$ cat src/rtl/ifetch_unit.sv
// ifetch_unit: instruction fetch stage for the 5-stage pipeline.
// Issues PCF to imem over a req/ready + rvalid handshake and loads the
// returned word into the IF/ID register (InstrD, PCPlus4D, ValidD, AdelD).
// Ports: clk, reset_n (sync, active-low), PCF, StallD, FlushD,
//   imem_req/imem_addr/imem_ready/imem_rvalid/imem_rdata, FetchStallF,
//   InstrD, PCPlus4D, ValidD, AdelD.
// Optional: IFETCH_ALIGN_CHECK_EN traps misaligned PCF as an AdelD marker.
module ifetch_unit #(
  parameter logic [31:0] RESET_INSTR = 32'h00000000
) (
  input  logic        clk,
  input  logic        reset_n,
  input  logic [31:0] PCF,
  input  logic        StallD,
  input  logic        FlushD,
  output logic        imem_req,
  output logic [31:0] imem_addr,
  input  logic        imem_ready,
  input  logic        imem_rvalid,
  input  logic [31:0] imem_rdata,
  output logic        FetchStallF,
  output logic [31:0] InstrD,
  output logic [31:0] PCPlus4D,
  output logic        ValidD,
  output logic        AdelD
);

  localparam logic [1:0] IDLE = 2'd0;
  localparam logic [1:0] REQ  = 2'd1;
  localparam logic [1:0] WAIT = 2'd2;
  localparam logic [1:0] HOLD = 2'd3;

  logic [1:0]  state;
  logic [31:0] req_addr;
  logic [31:0] hold_instr;
  logic        discard;
  logic        mis;
  logic        accept;
  logic        rsp;
  logic        wr_mem;
  logic        wr_hold;
  logic        wr_adel;

`ifdef IFETCH_ALIGN_CHECK_EN
  assign mis = (state == REQ) && (PCF[1:0] != 2'b00);
`else
  logic unused_pcf_lo;
  assign unused_pcf_lo = ^PCF[1:0];
  assign mis = 1'b0;
`endif

  assign imem_req  = (state == REQ) && !mis;
  assign imem_addr = {PCF[31:2], 2'b00};
  assign accept    = imem_req && imem_ready;
  assign rsp       = (state == WAIT) && imem_rvalid;

  // A response tagged by an earlier redirect never reaches IF/ID.
  assign wr_mem  = rsp && !discard && !FlushD && !StallD;
  assign wr_hold = (state == HOLD) && !FlushD && !StallD;
  assign wr_adel = mis && !FlushD && !StallD;

  assign FetchStallF = !(wr_mem || wr_hold || wr_adel || FlushD);

  always_ff @(posedge clk) begin
    if (!reset_n) begin
      state      <= IDLE;
      req_addr   <= 32'h0;
      hold_instr <= 32'h0;
      discard    <= 1'b0;
    end else begin
      unique case (state)
        IDLE: state <= REQ;
        REQ: begin
          if (accept) begin
            req_addr <= imem_addr;
            discard  <= FlushD;
            state    <= WAIT;
          end
        end
        WAIT: begin
          if (imem_rvalid) begin
            discard <= 1'b0;
            if (!discard && !FlushD && StallD) begin
              hold_instr <= imem_rdata;
              state      <= HOLD;
            end else begin
              state <= REQ;
            end
          end else if (FlushD) begin
            discard <= 1'b1;
          end
        end
        HOLD: begin
          if (FlushD || !StallD) state <= REQ;
        end
        default: state <= IDLE;
      endcase
    end
  end

  // Flush keeps PCPlus4D; only the instruction and valid bit are killed.
  always_ff @(posedge clk) begin
    if (!reset_n) begin
      InstrD   <= RESET_INSTR;
      PCPlus4D <= 32'h0;
      ValidD   <= 1'b0;
    end else if (FlushD) begin
      InstrD <= RESET_INSTR;
      ValidD <= 1'b0;
    end else if (wr_mem) begin
      InstrD   <= imem_rdata;
      PCPlus4D <= req_addr + 32'd4;
      ValidD   <= 1'b1;
    end else if (wr_hold) begin
      InstrD   <= hold_instr;
      PCPlus4D <= req_addr + 32'd4;
      ValidD   <= 1'b1;
    end else if (wr_adel) begin
      InstrD   <= RESET_INSTR;
      PCPlus4D <= PCF + 32'd4;
      ValidD   <= 1'b1;
    end
  end

`ifdef IFETCH_ALIGN_CHECK_EN
  always_ff @(posedge clk) begin
    if (!reset_n) begin
      AdelD <= 1'b0;
    end else if (FlushD || wr_mem || wr_hold) begin
      AdelD <= 1'b0;
    end else if (wr_adel) begin
      AdelD <= 1'b1;
    end
  end
`else
  assign AdelD = 1'b0;
`endif

endmodule

$ cat config.mk
export PLATFORM = ihp-sg13g2
export DESIGN_NAME = ifetch_unit
export DESIGN_NICKNAME = d
export VERILOG_FILES = /design/src/rtl/ifetch_unit.sv
export SDC_FILE = /design/constraint.sdc
export NUM_CORES = 1
export LEC_CHECK = 0
export BUFFER_PORTS_ARGS = -buffer_cell sg13g2_buf_4
export CORE_MARGIN = 24
export CORE_UTILIZATION = 54
export CTS_CLUSTER_SIZE = 6
export DETAILED_ROUTE_END_ITERATION = 16
export PLACE_DENSITY = 0.91
export SLEW_MARGIN = 5
export SYNTH_ARGS = -nofsm -noshare
export SYNTH_HDL_FRONTEND = slang
export SYNTH_SLANG_ARGS = --single-unit
$ cat constraint.sdc
create_clock -name clk -period 1.4 [get_ports clk]
set_input_delay 0.21 -clock clk [delete_from_list [all_inputs] [get_ports clk]]
set_output_delay 0.21 -clock clk [all_outputs]
set_load 0.02 [all_outputs]
$ cat ihp-sg13g2_excerpts/config.mk
# Some lines of ihp-sg13g2/config.mk
# A value set with ?= is a default, which the design's own settings replace.
export DONT_USE_CELLS += \
sg13g2_lgcp_1 \
sg13g2_sighold \
sg13g2_slgcp_1 \
sg13g2_dfrbp_2
export CORE_MARGIN ?= 17.5
export PLACE_DENSITY ?= 0.65
export MIN_ROUTING_LAYER    ?= Metal2
export MAX_ROUTING_LAYER    ?= Metal5
$ cat ihp-sg13g2_excerpts/tech.lef
# Some lines of ihp-sg13g2/lef/sg13g2_tech.lef
LAYER Metal2
  TYPE ROUTING ;
  DIRECTION VERTICAL ;
  PITCH 0.48 ;
  WIDTH 0.20 ;
END Metal2
LAYER Metal3
  TYPE ROUTING ;
  DIRECTION HORIZONTAL ;
  PITCH 0.42 ;
  WIDTH 0.20 ;
END Metal3
LAYER Metal4
  TYPE ROUTING ;
  DIRECTION VERTICAL ;
  PITCH 0.48 ;
  WIDTH 0.20 ;
END Metal4
LAYER Metal5
  TYPE ROUTING ;
  DIRECTION HORIZONTAL ;
  PITCH 0.42 ;
  WIDTH 0.20 ;
END Metal5
# Some lines of ihp-sg13g2/lef/sg13g2_stdcell.lef
SITE CoreSite
  CLASS CORE ;
  SIZE 0.48 BY 3.78 ;
END CoreSite
$ cat ihp-sg13g2_excerpts/setRC.tcl
# Some lines of ihp-sg13g2/setRC.tcl
# kohm/um and pF/um, for estimates until the routed wires are extracted.
set_layer_rc -layer Metal2 -resistance 2.53519E-03 -capacitance 1.69121E-04
set_layer_rc -layer Metal3 -resistance 1.54329E-03 -capacitance 1.82832E-04
set_layer_rc -layer Metal4 -resistance 6.31424E-04 -capacitance 1.66454E-04
set_layer_rc -layer Metal5 -resistance 6.84051E-04 -capacitance 8.57431E-05
set_wire_rc -signal -resistance 2.07259E-03 -capacitance 1.73072E-04
set_wire_rc -clock -resistance 2.48603E-03 -capacitance 1.44812E-04
$ cat ihp-sg13g2_excerpts/cells.lib
/* Parts of the Liberty data used for synthesis and timing (excerpt, values as in the source).
   Cells: for some kinds of gate, the type with the most total area after synthesis of the first
   run. Some cells of the worst setup path after synthesis of the first run are included. Some of
   that path's arcs have their delay table, with only the index points near the path's slews and
   loads. Where several tables fit an arc's edges, the slowest sets its delay; tables that set no
   delay on this path are left out. Further tables are examples, with their first few index points
   only. Other cells, attributes and tables are omitted. */
/* ihp-sg13g2/lib/sg13g2_stdcell_typ_1p20V_25C.lib */
library (sg13g2_stdcell_typ_1p20V_25C) {
  delay_model : table_lookup;
  capacitive_load_unit (1,pf);
  leakage_power_unit : "1pW";
  time_unit : "1ns";
  voltage_unit : "1V";
  nom_temperature : 25;
  nom_voltage : 1.2;
  operating_conditions (sg13g2_stdcell_typ_1p20V_25C) {
    process : 1;
    temperature : 25;
    voltage : 1.2;
  }
  lu_table_template (TIMING_DELAY_7x7ds1) {
    variable_1 : input_net_transition;
    variable_2 : total_output_net_capacitance;
  }
  power_lut_template (passive_POWER_7x1ds1) {
    variable_1 : input_transition_time;
  }
  cell (sg13g2_a21oi_1) {
    area : 9.072;
    cell_leakage_power : 114.477;
    pin (Y) {
      direction : "output";
      function : "!((A1*A2)+B1)";
    }
    pin (A1) {
      direction : "input";
      capacitance : 0.00301392;
    }
    pin (A2) {
      direction : "input";
      capacitance : 0.00304949;
    }
    pin (B1) {
      direction : "input";
      capacitance : 0.00287829;
    }
  }
  cell (sg13g2_and2_1) {
    area : 9.072;
    cell_leakage_power : 137.61;
    pin (X) {
      direction : "output";
      function : "(A*B)";
      timing () {
        related_pin : "B";
        timing_sense : positive_unate;
        timing_type : combinational;
        cell_rise (TIMING_DELAY_7x7ds1) {
          index_1 ("0.0186, 0.0966, 0.174");
          index_2 ("0.001, 0.0234, 0.039");
          values ( \
            "0.0708644, 0.139707, 0.183297", \
            "0.101782, 0.171414, 0.21506", \
            "0.12286, 0.19369, 0.237393" \
          );
        }
      }
    }
    pin (A) {
      direction : "input";
      capacitance : 0.00254256;
    }
    pin (B) {
      direction : "input";
      capacitance : 0.00253612;
    }
  }
  cell (sg13g2_buf_1) {
    area : 7.2576;
    pin (X) {
      direction : "output";
      function : "A";
      timing () {
        related_pin : "A";
        timing_sense : positive_unate;
        timing_type : combinational;
        cell_fall (TIMING_DELAY_7x7ds1) {
          index_1 ("0.0186, 0.0966, 0.174");
          index_2 ("0.001, 0.0234, 0.039, 0.0648");
          values ( \
            "0.0526983, 0.107891, 0.142774, 0.200168", \
            "0.0854813, 0.142136, 0.177085, 0.234525", \
            "0.105421, 0.163464, 0.198522, 0.256115" \
          );
        }
      }
    }
    pin (A) {
      direction : "input";
      capacitance : 0.00226339;
    }
  }
  cell (sg13g2_dfrbpq_1) {
    area : 48.9888;
    cell_leakage_power : 510.516;
    pin (Q) {
      direction : "output";
      function : "IQ";
      timing () {
        related_pin : "CLK";
        timing_sense : non_unate;
        timing_type : rising_edge;
        cell_rise (TIMING_DELAY_7x7ds1) {
          index_1 ("0.0186, 0.0966");
          index_2 ("0.001, 0.0234, 0.039");
          values ( \
            "0.156312, 0.221556, 0.264872", \
            "0.193883, 0.259702, 0.303134" \
          );
        }
      }
    }
    pin (CLK) {
      direction : "input";
      capacitance : 0.00276968;
      internal_power () {
        rise_power (passive_POWER_7x1ds1) {
          index_1 ("0.0186, 0.0966, 0.174");
          values ( \
            "0.0110468, 0.0106605, 0.0106869" \
          );
        }
      }
    }
    pin (D) {
      direction : "input";
      capacitance : 0.00141962;
    }
    pin (RESET_B) {
      direction : "input";
      capacitance : 0.00508666;
    }
    ff (IQ,IQN) {
      clear : "RESET_B'";
      clocked_on : "CLK";
      next_state : "D";
    }
  }
  cell (sg13g2_mux2_1) {
    area : 18.144;
    cell_leakage_power : 246.339;
    pin (X) {
      direction : "output";
      function : "(!S*A0)+(S*A1)";
      timing () {
        related_pin : "S";
        timing_sense : negative_unate;
        timing_type : combinational;
        when : "(A0 * !A1)";
        cell_rise (TIMING_DELAY_7x7ds1) {
          index_1 ("0.0186, 0.0966, 0.174, 0.3294");
          index_2 ("0.001, 0.0234");
          values ( \
            "0.115562, 0.184804", \
            "0.148863, 0.218209", \
            "0.169573, 0.238893", \
            "0.198968, 0.268352" \
          );
        }
      }
    }
    pin (A0) {
      direction : "input";
      capacitance : 0.00278055;
    }
    pin (A1) {
      direction : "input";
      capacitance : 0.00288461;
    }
    pin (S) {
      direction : "input";
      capacitance : 0.00505031;
    }
  }
  cell (sg13g2_nand2_1) {
    area : 7.2576;
    pin (Y) {
      direction : "output";
      function : "!(A*B)";
      timing () {
        related_pin : "B";
        timing_sense : negative_unate;
        timing_type : combinational;
        cell_fall (TIMING_DELAY_7x7ds1) {
          index_1 ("0.174, 0.3294, 0.6408");
          index_2 ("0.001, 0.0234, 0.039");
          values ( \
            "0.0739712, 0.196359, 0.264002", \
            "0.0923331, 0.247586, 0.323694", \
            "0.116725, 0.327295, 0.421046" \
          );
        }
      }
    }
    pin (A) {
      direction : "input";
      capacitance : 0.00288593;
    }
    pin (B) {
      direction : "input";
      capacitance : 0.00297812;
    }
  }
  cell (sg13g2_nor2b_1) {
    area : 9.072;
    pin (Y) {
      direction : "output";
      function : "!(A+!B_N)";
      timing () {
        related_pin : "B_N";
        timing_sense : positive_unate;
        timing_type : combinational;
        cell_rise (TIMING_DELAY_7x7ds1) {
          index_1 ("0.0186, 0.0966");
          index_2 ("0.001, 0.0234");
          values ( \
            "0.0718906, 0.203199", \
            "0.105429, 0.236985" \
          );
        }
      }
    }
    pin (A) {
      direction : "input";
      capacitance : 0.00292348;
    }
    pin (B_N) {
      direction : "input";
      capacitance : 0.00226593;
    }
  }
}
Use of the excerpt's cells after synthesis of the first run
{"lib_cell": "dfrbpq_1", "n": 128, "area_um2": 6270.6}
{"lib_cell": "mux2_1", "n": 67, "area_um2": 1215.6}
{"lib_cell": "and2_1", "n": 70, "area_um2": 635.0}
{"lib_cell": "a21oi_1", "n": 56, "area_um2": 508.0}
{"lib_cell": "buf_1", "n": 64, "area_um2": 464.5}
{"lib_cell": "nand2_1", "n": 46, "area_um2": 333.8}
{"lib_cell": "nor2b_1", "n": 5, "area_um2": 45.4}
{"lib_cell": "other types (27)", "n": 175, "area_um2": 2023.7}
{"lib_cell": "all cells", "n": 611, "area_um2": 11496.7}

Cell delays on the worst setup path before layout of the first run
OpenSTA, ideal clock, no wires.
{"block": "synth_path_start", "path_type": "register to register", "launch_clock_arrival_ns": 0.0000}
{"lib_cell": "dfrbpq_1", "pins": "CLK to Q", "edge_in_out": "rise to rise", "in_slew_ns": 0.0000, "fanout": 4, "load_pF": 0.0168, "cell_delay_ns": 0.1934, "out_arrival_ns": 0.1934}
{"lib_cell": "nor2b_1", "pins": "B_N to Y", "edge_in_out": "rise to rise", "in_slew_ns": 0.0780, "fanout": 2, "load_pF": 0.0231, "cell_delay_ns": 0.2271, "out_arrival_ns": 0.4205}
{"lib_cell": "nand2_1", "pins": "B to Y", "edge_in_out": "rise to fall", "in_slew_ns": 0.2063, "fanout": 1, "load_pF": 0.0022, "cell_delay_ns": 0.0849, "out_arrival_ns": 0.5054}
{"lib_cell": "buf_1", "pins": "A to X", "edge_in_out": "fall to fall", "in_slew_ns": 0.0484, "fanout": 6, "load_pF": 0.0220, "cell_delay_ns": 0.1176, "out_arrival_ns": 0.6231}
{"lib_cell": "buf_1", "pins": "A to X", "edge_in_out": "fall to fall", "in_slew_ns": 0.0761, "fanout": 10, "load_pF": 0.0500, "cell_delay_ns": 0.1926, "out_arrival_ns": 0.8157}
{"lib_cell": "mux2_1", "pins": "S to X", "edge_in_out": "fall to rise", "in_slew_ns": 0.1597, "fanout": 1, "load_pF": 0.0026, "cell_delay_ns": 0.1707, "out_arrival_ns": 0.9864}
{"lib_cell": "and2_1", "pins": "B to X", "edge_in_out": "rise to rise", "in_slew_ns": 0.0328, "fanout": 1, "load_pF": 0.0014, "cell_delay_ns": 0.0777, "out_arrival_ns": 1.0641}
{"block": "synth_capture", "arrival_time_ns": 1.0641, "required_ns": 1.2832, "setup_slack_ns": 0.2191}

==> impl_metrics.sql, run 1 <==
INSERT INTO impl_metrics (metric_group, metric, value, unit) VALUES
('clock_tree', 'tritoncts', 'built', ''),
('synth', 'synth_warnings', '1', ''),
('final_layout', 'n_antenna_cell', '0', ''),
('power', 'power-per-cell-area', '638', 'mW/mm^2'),
('synth', 'postSynthCellCount', '611', ''),
('global_routing', 'grt_antenna_before_repair', '0', ''),
('global_routing', 'grt-ovfl-total', '0', ''),
('floorplan', 'core-area', '0.0204', 'sq mm'),
('detailed_routing', 'top_signal_layer_used', 'Metal4', ''),
('critical_path', 'path_class', 'flip-flop to flip-flop', ''),
('detailed_routing', 'wl_per_cell', '30.4', 'um'),
('clock_tree', 'htreeDepth', '5', ''),
('critical_path', 'cp.required', '1.64', 'ns'),
('timing', 'drv_slew', '0', ''),
('floorplan', 'start_util', '56.3', '%'),
('placed_design', 'dp_hpwl', '20200', 'um'),
('worst_hold_path', 'hold_depth', '2', ''),
('final_layout', 'area.growth.synth_to_final', '41.7', '%'),
('global_routing', 'grt_first_pass_wirelength', '42700', 'um'),
('clock_tree', 'tritoncts.num_buffers', '49', ''),
('detailed_routing', 'detail_route.iter0.violations', '379', ''),
('floorplan', 'num_rows', '37', ''),
('detailed_routing', 'viasPerCell', '5.80', ''),
('timing', 'period_utilization_post_route', '98.0', '%'),
('detailed_routing', 'drt_pre_antenna_iters', '4', ''),
('synth', 'yosys_register_bits', '128', ''),
('clock_tree', 'clock_tree.root_cell', 'buf_8', ''),
('detailed_routing', 'drt-total-wl', '28800', 'um'),
('floorplan', 'fp.dieH', '194', 'um'),
('clock_tree', 'clk_pin_slew', '0.03', 'ns'),
('global_routing', 'vias_in_the_first_global_route', '5603', ''),
('timing', 'finalWorstPathRequiredPeriod', '1.37', 'ns'),
('clock_tree', 'cts_num_sinks', '128', ''),
('timing', 'max_slew_margin', '89.3', '%'),
('worst_hold_path', 'holdPathEnd', 'req_addr[21]$_SDFFE_PN0P_', ''),
('critical_path', 'reg2reg_from', 'req_addr[3]$_SDFFE_PN0P_', ''),
('power', 'cellLeakagePower', '420', 'nW'),
('placed_design', 'portBuffers', '162', ''),
('power', 'post-layout-total-power', '10.4', 'mW'),
('worst_hold_path', 'hold_wc_startpoint', 'reset_n', ''),
('worst_hold_path', 'hp-class', 'input port to flip-flop', ''),
('power', 'power.ir.vdd_worst', '0.0170', 'V'),
('final_layout', 'finalCoreUtilization', '79.8', '%'),
('detailed_routing', 'route.detailed.drc', '0', ''),
('critical_path', 'critPathCaptureType', 'flip-flop', ''),
('detailed_routing', 'detail_route.wirelength.metal2', '16400', 'um'),
('run', 'maxCapViolCount', '0', ''),
('critical_path', 'worst-r2r-setup-slack', '0.03', 'ns'),
('critical_path', 'maximum_fanout_along_the_worst_path', '6', ''),
('final_layout', 'finalNetCount', '1020', ''),
('floorplan', 'io-pin-count', '170', ''),
('timing', 'hold_violations', '0', ''),
('detailed_routing', 'vias', '5499', ''),
('outcome', 'run_status', 'finished, violations left', ''),
('floorplan', 'well_tap_count', '0', ''),
('synth', 'yosysSeqAreaShare', '54.5', '%'),
('placed_design', 'gp_routability_congestion', '0.557', ''),
('synth', 'synth_area_per_cell', '18.8', 'sq um'),
('critical_path', 'timing.reg2reg.worst_path_depth', '6', ''),
('timing', 'max_freq', '729', 'MHz'),
('detailed_routing', 'detailroute.wirelength.metal3', '10800', 'um'),
('critical_path', 'critical_path.reg2reg.endpoint', 'PCPlus4D[15]$_SDFFE_PN0P_', ''),
('global_routing', 'grt_use_total', '10.3', '%'),
('critical_path', 'setup.worst_path.start_class', 'flip-flop', ''),
('detailed_routing', 'ant_nets', '0', ''),
('floorplan', 'die_width', '194', 'um'),
('critical_path', 'worst_ep_arrival_time', '1.61', 'ns'),
('detailed_routing', 'route.metal4.wl', '1560', 'um'),
('synth', 'yosysUniqueCellTypes', '34', ''),
('clock_tree', 'cts-root-to-sink-buffers', '3', ''),
('clock_tree', 'ctsHoldBuffers', '0', ''),
('timing', 'worst_hold_slack', '0.0388', 'ns'),
('timing', 'worst_pin_slew', '0.269', 'ns'),
('timing', 'setup-violations-final', '0', ''),
('clock_tree', 'clkLatencyLatePin', '0.36', 'ns'),
('timing', 'fin_worst_skew', '0.00549', 'ns'),
('synth', 'mappedNetlistArea', '0.0115', 'sq mm'),
('final_layout', 'final_layout_size_suffix_gt1_share', '26.6', '%'),
('global_routing', 'largest_net_degree_at_the_start_of_global_routing', '17', ''),
('outcome', 'violations', 'fanout limit', ''),
('floorplan', 'floorplan.die_area', '0.0376', 'sq mm'),
('timing', 'fanout_violations', '1', '');
Yosys cell counts:
master	n	area, sq um
dfrbpq_1	128	6270
and2_1	70	635
mux2_1	67	1220
buf_1	64	464
a21oi_1	56	508
nand2_1	46	334
a22oi_1	31	336
o21ai_1	27	245
xnor2_1	21	305
buf_2	10	90.7
inv_1	9	49.0
nor2_1	9	65.3
xor2_1	8	116
nand4_1	7	76.2
buf_8	6	142
nand3_1	6	54.4
nor3_1	6	54.4
nor3_2	6	98.0
nor2b_1	5	45.4
nor4_2	5	109
nand2b_1	4	36.3
and3_1	3	38.1
and4_1	3	43.5
buf_4	2	29.0
nor4_1	2	21.8
or3_1	2	25.4
a21o_1	1	12.7
inv_2	1	7.26
mux2_2	1	20.0
nand2_2	1	10.9
or2_1	1	9.07
or4_1	1	14.5
tiehi	1	7.26
tielo	1	7.26
registers in the layout, summed over array words and instances (netlist names):
| signal | cells |
|---|---|
| PCPlus4D | 30 |
| state | 2 |
| hold_instr | 32 |
| discard | 1 |
| req_addr | 30 |
| ValidD | 1 |
| InstrD | 32 |
repair_timing:
item,in CTS,in global routing
endpoints found under the setup margin,9,18
pin swaps,1,5
hold endpoints to repair,0,0
setup buffers,3,10
resized for setup,3,6
report_power, final:
part	total (mW)	switching [mW]	internal [mW]
Clock	4.75	1.37	3.38
Sequential	5.09	0.0456	5.05
Combinational	0.545	0.275	0.270
area by class of cell:
| cell class | count | area, sq um |
|---|---|---|
| Multi-Input combinational cell | 389 | 4460 |
| Inverter | 10 | 58.1 |
| Sequential cell | 128 | 6270 |
| Clock buffer | 49 | 1500 |
| Fill cell | 692 | 4120 |
| Tie cell | 133 | 965 |
| Timing Repair Buffer | 239 | 3030 |
cell families after synthesis:
kind of cell              after synthesis  share of synthesized area, %
DFF                                   128                          54.5
xor gates and xnor gates               29                          3.66
buffers and inverters                  92                          6.80
muxes                                  68                          10.7
and+or+nand+nor                       177                          14.5
AOI/OAI and AO/OA                     115                          9.59
other                                   2                         0.126
worst max-delay path, stage by stage (launching register included):
cell,delay (ns)
dfrbpq_1,0.24
nand4_1,0.20
buf_1,0.15
nor4_2,0.23
nand3_1,0.19
xnor2_1,0.14
a21oi_1,0.09
layer usage:
| metal | vias to the layer above | global-route usage (%) |
|---|---|---|
| Metal2 | 2542 | 28.4 |
| Metal4 | 0 | 0.828 |
| Metal3 | 231 | 13.6 |
| Metal5 | - | 0 |
| Metal1 | 2726 | - |
layout by cell type, fill, tap and decap left out, types with 2 or more instances in the layout:
cell type,n
a21oi_1,55
a22oi_1,31
and2_1,70
and3_1,3
and4_1,2
buf_1,59
buf_16,16
buf_2,10
buf_4,165
buf_8,38
dfrbpq_1,126
dfrbpq_2,2
inv_1,8
inv_2,2
mux2_1,67
nand2_1,46
nand2b_1,4
nand3_1,6
nand4_1,7
nor2_1,9
nor2b_1,5
nor3_1,4
nor3_2,8
nor4_1,2
nor4_2,5
o21ai_1,27
or3_2,2
tiehi,128
tielo,5
xnor2_1,21
xor2_1,8
worst max path at each step:
stage                                         from  slack (ns)  cells past startpoint                   endpoint
after floorplan              state[0]$_SDFFE_PN0P_        0.22                      6  req_addr[23]$_SDFFE_PN0P_
after global placement                      FlushD        0.08                      6     InstrD[9]$_SDFFE_PP0P_
after detailed placement                    FlushD        0.03                      6    InstrD[14]$_SDFFE_PP0P_
after CTS                    state[1]$_SDFFE_PN0P_        0.02                      6                FetchStallF
after global routing      req_addr[3]$_SDFFE_PN0P_       -0.05                      6  PCPlus4D[15]$_SDFFE_PN0P_
final                     req_addr[3]$_SDFFE_PN0P_        0.03                      6  PCPlus4D[15]$_SDFFE_PN0P_
per-stage QoR:
| stage | setup WS [ns] | area (sq um) | std cells | TNS, ns |
|---|---|---|---|---|
| after CTS | 0.0182 | 16200 | 938 | 0 |
| after detailed placement | 0.0278 | 14600 | 886 | 0 |
| after floorplan | 0.219 | 12400 | 742 | 0 |
| final | 0.0278 | 16300 | 948 | 0 |
| after global placement | 0.0762 | 14600 | 886 | 0 |
| after global routing | -0.0468 | 16300 | 948 | -0.0482 |
Power figures use the tool's default switching activity.
==> inputs of run 2 (changes only) <==
--- a/config.mk
+++ b/config.mk
@@ -6,11 +6,13 @@
 export NUM_CORES = 1
 export LEC_CHECK = 0
 export BUFFER_PORTS_ARGS = -buffer_cell sg13g2_buf_4
+export CELL_PAD_IN_SITES_DETAIL_PLACEMENT = 1
+export CELL_PAD_IN_SITES_GLOBAL_PLACEMENT = 1
 export CORE_MARGIN = 24
-export CORE_UTILIZATION = 54
+export CORE_UTILIZATION = 43
 export CTS_CLUSTER_SIZE = 6
 export DETAILED_ROUTE_END_ITERATION = 16
-export PLACE_DENSITY = 0.91
+export PLACE_DENSITY = 0.9
 export SLEW_MARGIN = 5
 export SYNTH_ARGS = -nofsm -noshare
 export SYNTH_HDL_FRONTEND = slang
==> run 2 against run 1 <==
Compared with the run above: the flow still finishes with violations (fanout limit); clock power increased by 1%; sequential power hardly changed; clock skew is 0.0053 ns higher; design area grew 0.35%; maximum frequency is 2.7% higher; critical endpoint is now FetchStallF; largest power group unchanged; highest routed layer unchanged.
==> impl_metrics.sql, run 2 (synthesis results as in run 1) <==
INSERT INTO impl_metrics (metric_group, metric, value, unit) VALUES
('final_layout', 'finalCoreUtilization', '63.1', '%'),
('floorplan', 'io-pin-count', '170', ''),
('power', 'cellLeakagePower', '635', 'nW'),
('timing', 'finalWorstPathRequiredPeriod', '1.34', 'ns'),
('run', 'maxCapViolCount', '0', ''),
('power', 'power-per-cell-area', '640', 'mW/mm^2'),
('timing', 'fin_worst_skew', '0.0108', 'ns'),
('detailed_routing', 'wl_per_cell', '31.5', 'um'),
('critical_path', 'timing.reg2reg.worst_path_depth', '5', ''),
('detailed_routing', 'drt-total-wl', '29800', 'um'),
('final_layout', 'fillerInstances', '1587', ''),
('global_routing', 'grt_antenna_before_repair', '0', ''),
('placed_design', 'post-place-ws', '0.0423', 'ns'),
('outcome', 'run_status', 'finished, violations left', ''),
('power', 'post-layout-total-power', '10.5', 'mW'),
('floorplan', 'floorplan.die_area', '0.0447', 'sq mm'),
('critical_path', 'worst-r2r-setup-slack', '0.10', 'ns'),
('detailed_routing', 'drt_pre_antenna_iters', '5', ''),
('floorplan', 'core-area', '0.0259', 'sq mm'),
('final_layout', 'n_antenna_cell', '0', ''),
('clock_tree', 'clock_tree.root_cell', 'buf_8', ''),
('clock_tree', 'tritoncts', 'built', ''),
('clock_tree', 'tritoncts.num_buffers', '49', ''),
('detailed_routing', 'route.detailed.drc', '0', ''),
('global_routing', 'grt-ovfl-total', '0', ''),
('clock_tree', 'clk_pin_slew', '0.03', 'ns'),
('worst_hold_path', 'holdPathEnd', 'req_addr[8]$_SDFFE_PN0P_', ''),
('timing', 'max_freq', '748', 'MHz'),
('critical_path', 'setup.worst_path.start_class', 'flip-flop', ''),
('timing', 'hold_violations', '0', ''),
('critical_path', 'maximum_fanout_along_the_worst_path', '8', ''),
('critical_path', 'cp.required', '1.19', 'ns'),
('worst_hold_path', 'hold_wc_startpoint', 'reset_n', ''),
('clock_tree', 'cts_num_sinks', '128', ''),
('detailed_routing', 'ant_nets', '0', ''),
('worst_hold_path', 'hp-class', 'input port to flip-flop', ''),
('clock_tree', 'cts-root-to-sink-buffers', '3', ''),
('placed_design', 'gp_routability_congestion', '0.558', ''),
('timing', 'drv_slew', '0', ''),
('final_layout', 'final_common_cell', 'buf_4', ''),
('detailed_routing', 'viasPerCell', '5.52', ''),
('final_layout', 'final_layout_size_suffix_gt1_share', '27.9', '%'),
('detailed_routing', 'vias', '5232', ''),
('timing', 'setup-tns-final', '0', 'ns'),
('critical_path', 'top_cell_family_by_delay_on_the_critical_path', 'buffers and inverters', ''),
('placed_design', 'portBuffers', '162', ''),
('detailed_routing', 'detail_route.iter0.violations', '233', ''),
('critical_path', 'critPathCaptureType', 'output port', ''),
('global_routing', 'grt_use_total', '8.85', '%'),
('critical_path', 'reg2reg_from', 'req_addr[13]$_SDFFE_PN0P_', ''),
('timing', 'worst_hold_slack', '0.0276', 'ns'),
('global_routing', 'vias_in_the_first_global_route', '5728', ''),
('final_layout', 'largestRegisters', 'InstrD: 32 flops, hold_instr: 32 flops', ''),
('floorplan', 'num_rows', '42', ''),
('critical_path', 'path_class', 'flip-flop to output port', ''),
('critical_path', 'cp_bufs_invs', '4', ''),
('critical_path', 'path_cells', 'inv_4 -> or3_2 -> a21oi_2 -> buf_8 -> buf_16 -> nor2_2 -> buf_4', ''),
('timing', 'max_slew_margin', '89.2', '%'),
('final_layout', 'finalNetCount', '1019', ''),
('outcome', 'violations', 'fanout limit', ''),
('global_routing', 'grt_first_pass_wirelength', '44300', 'um'),
('critical_path', 'critical_path.reg2reg.endpoint', 'PCPlus4D[27]$_SDFFE_PN0P_', ''),
('clock_tree', 'clkLatencyLatePin', '0.37', 'ns'),
('floorplan', 'well_tap_count', '0', ''),
('final_layout', 'area.growth.synth_to_final', '42.2', '%'),
('floorplan', 'start_util', '44.4', '%'),
('critical_path', 'worst_ep_arrival_time', '1.13', 'ns'),
('final_layout', 'final_cell_mix', '169 x buf_4, 128 x tiehi, 127 x dfrbpq_1', ''),
('placed_design', 'dp_hpwl', '21700', 'um'),
('worst_hold_path', 'hold_depth', '2', ''),
('timing', 'setup-violations-final', '0', ''),
('timing', 'period_utilization_post_route', '95.4', '%'),
('global_routing', 'largest_net_degree_at_the_start_of_global_routing', '17', ''),
('timing', 'worst_pin_slew', '0.271', 'ns'),
('floorplan', 'fp.dieH', '212', 'um'),
('critical_path', 'cpMaxStageDelayCell', 'dfrbpq_2', ''),
('floorplan', 'die_width', '212', 'um'),
('critical_path', 'worst_path_largest_cell_delay', '0.20', 'ns'),
('clock_tree', 'htreeDepth', '5', ''),
('timing', 'fanout_violations', '1', ''),
('power', 'power.ir.vdd_worst', '0.00679', 'V'),
('clock_tree', 'ctsHoldBuffers', '0', ''),
('timing', 'final_critical_path_setup_slack', '0.0639', 'ns');
## run 2: changes by cell type in the layout (fill, tap and decap cells not counted), moves of 2 or more
| cell | change |
|---|---|
| buf_1 | -14 |
| buf_2 | +9 |
| buf_4 | +4 |
| nor3_1 | +2 |
| nor3_2 | -2 |
## run 2: how the worst max path moves through the flow
stage / from / to / slack, ns / cells after the start
4_1_cts: state[1]$_SDFFE_PN0P_ / InstrD[22]$_SDFFE_PP0P_ / 0.001 / 7
6_report: state[1]$_SDFFE_PN0P_ / FetchStallF / 0.06 / 7
3_5_place_dp: FlushD / InstrD[1]$_SDFFE_PP0P_ / 0.04 / 6
2_1_floorplan: state[0]$_SDFFE_PN0P_ / req_addr[23]$_SDFFE_PN0P_ / 0.22 / 6
3_3_place_gp: FlushD / InstrD[0]$_SDFFE_PP0P_ / 0.09 / 6
5_1_grt: state[1]$_SDFFE_PN0P_ / FetchStallF / -0.005 / 7
## run 2: stage by stage
stage               cells  instance area [sq um]
global route          947                  16300
global placement      893                  14700
finish                947                  16300
floorplan             742                  12400
CTS                   944                  16200
detailed placement    893                  14700
## run 2: cell type report
cell class	instances	area, sq um	area share (%)
sequential	128	6270	38.4
multi-input combinational	389	4450	27.2
timing repair buffer	238	3090	18.9
clock buffer	49	1500	9.20
tie	133	965	5.91
inverter	10	61.7	0.377
## run 2: worst register-to-register path: stages, from the launching register on
cell and delay, ns:
dfrbpq_1 0.22, nand4_1 0.24, nor4_2 0.31, nand4_1 0.20, xor2_1 0.13, a21oi_1 0.08
## run 2: power by group
group	switching [mW]	internal, mW
Clock	1.44	3.38
Sequential	0.0427	5.05
Combinational	0.275	0.275
## run 2: timing repair
item | 4_1_cts | 5_1_grt
gates cloned | 0 | 0
setup endpoints to repair | 1 | 40
resized for setup | 3 | 13
pin swaps | 1 | 3
setup buffers | 2 | 3
## run 2: per-layer routing
layer   part of all wire, %  track usage [%]  vias to the layer above  wire, um
Metal5                    0                0                        -         0
Metal4                  2.3                0                        0       683
Metal3                   39             12.4                       77     11600
Metal2                   59             24.3                     2443     17500
Metal1                    -                -                     2712         -
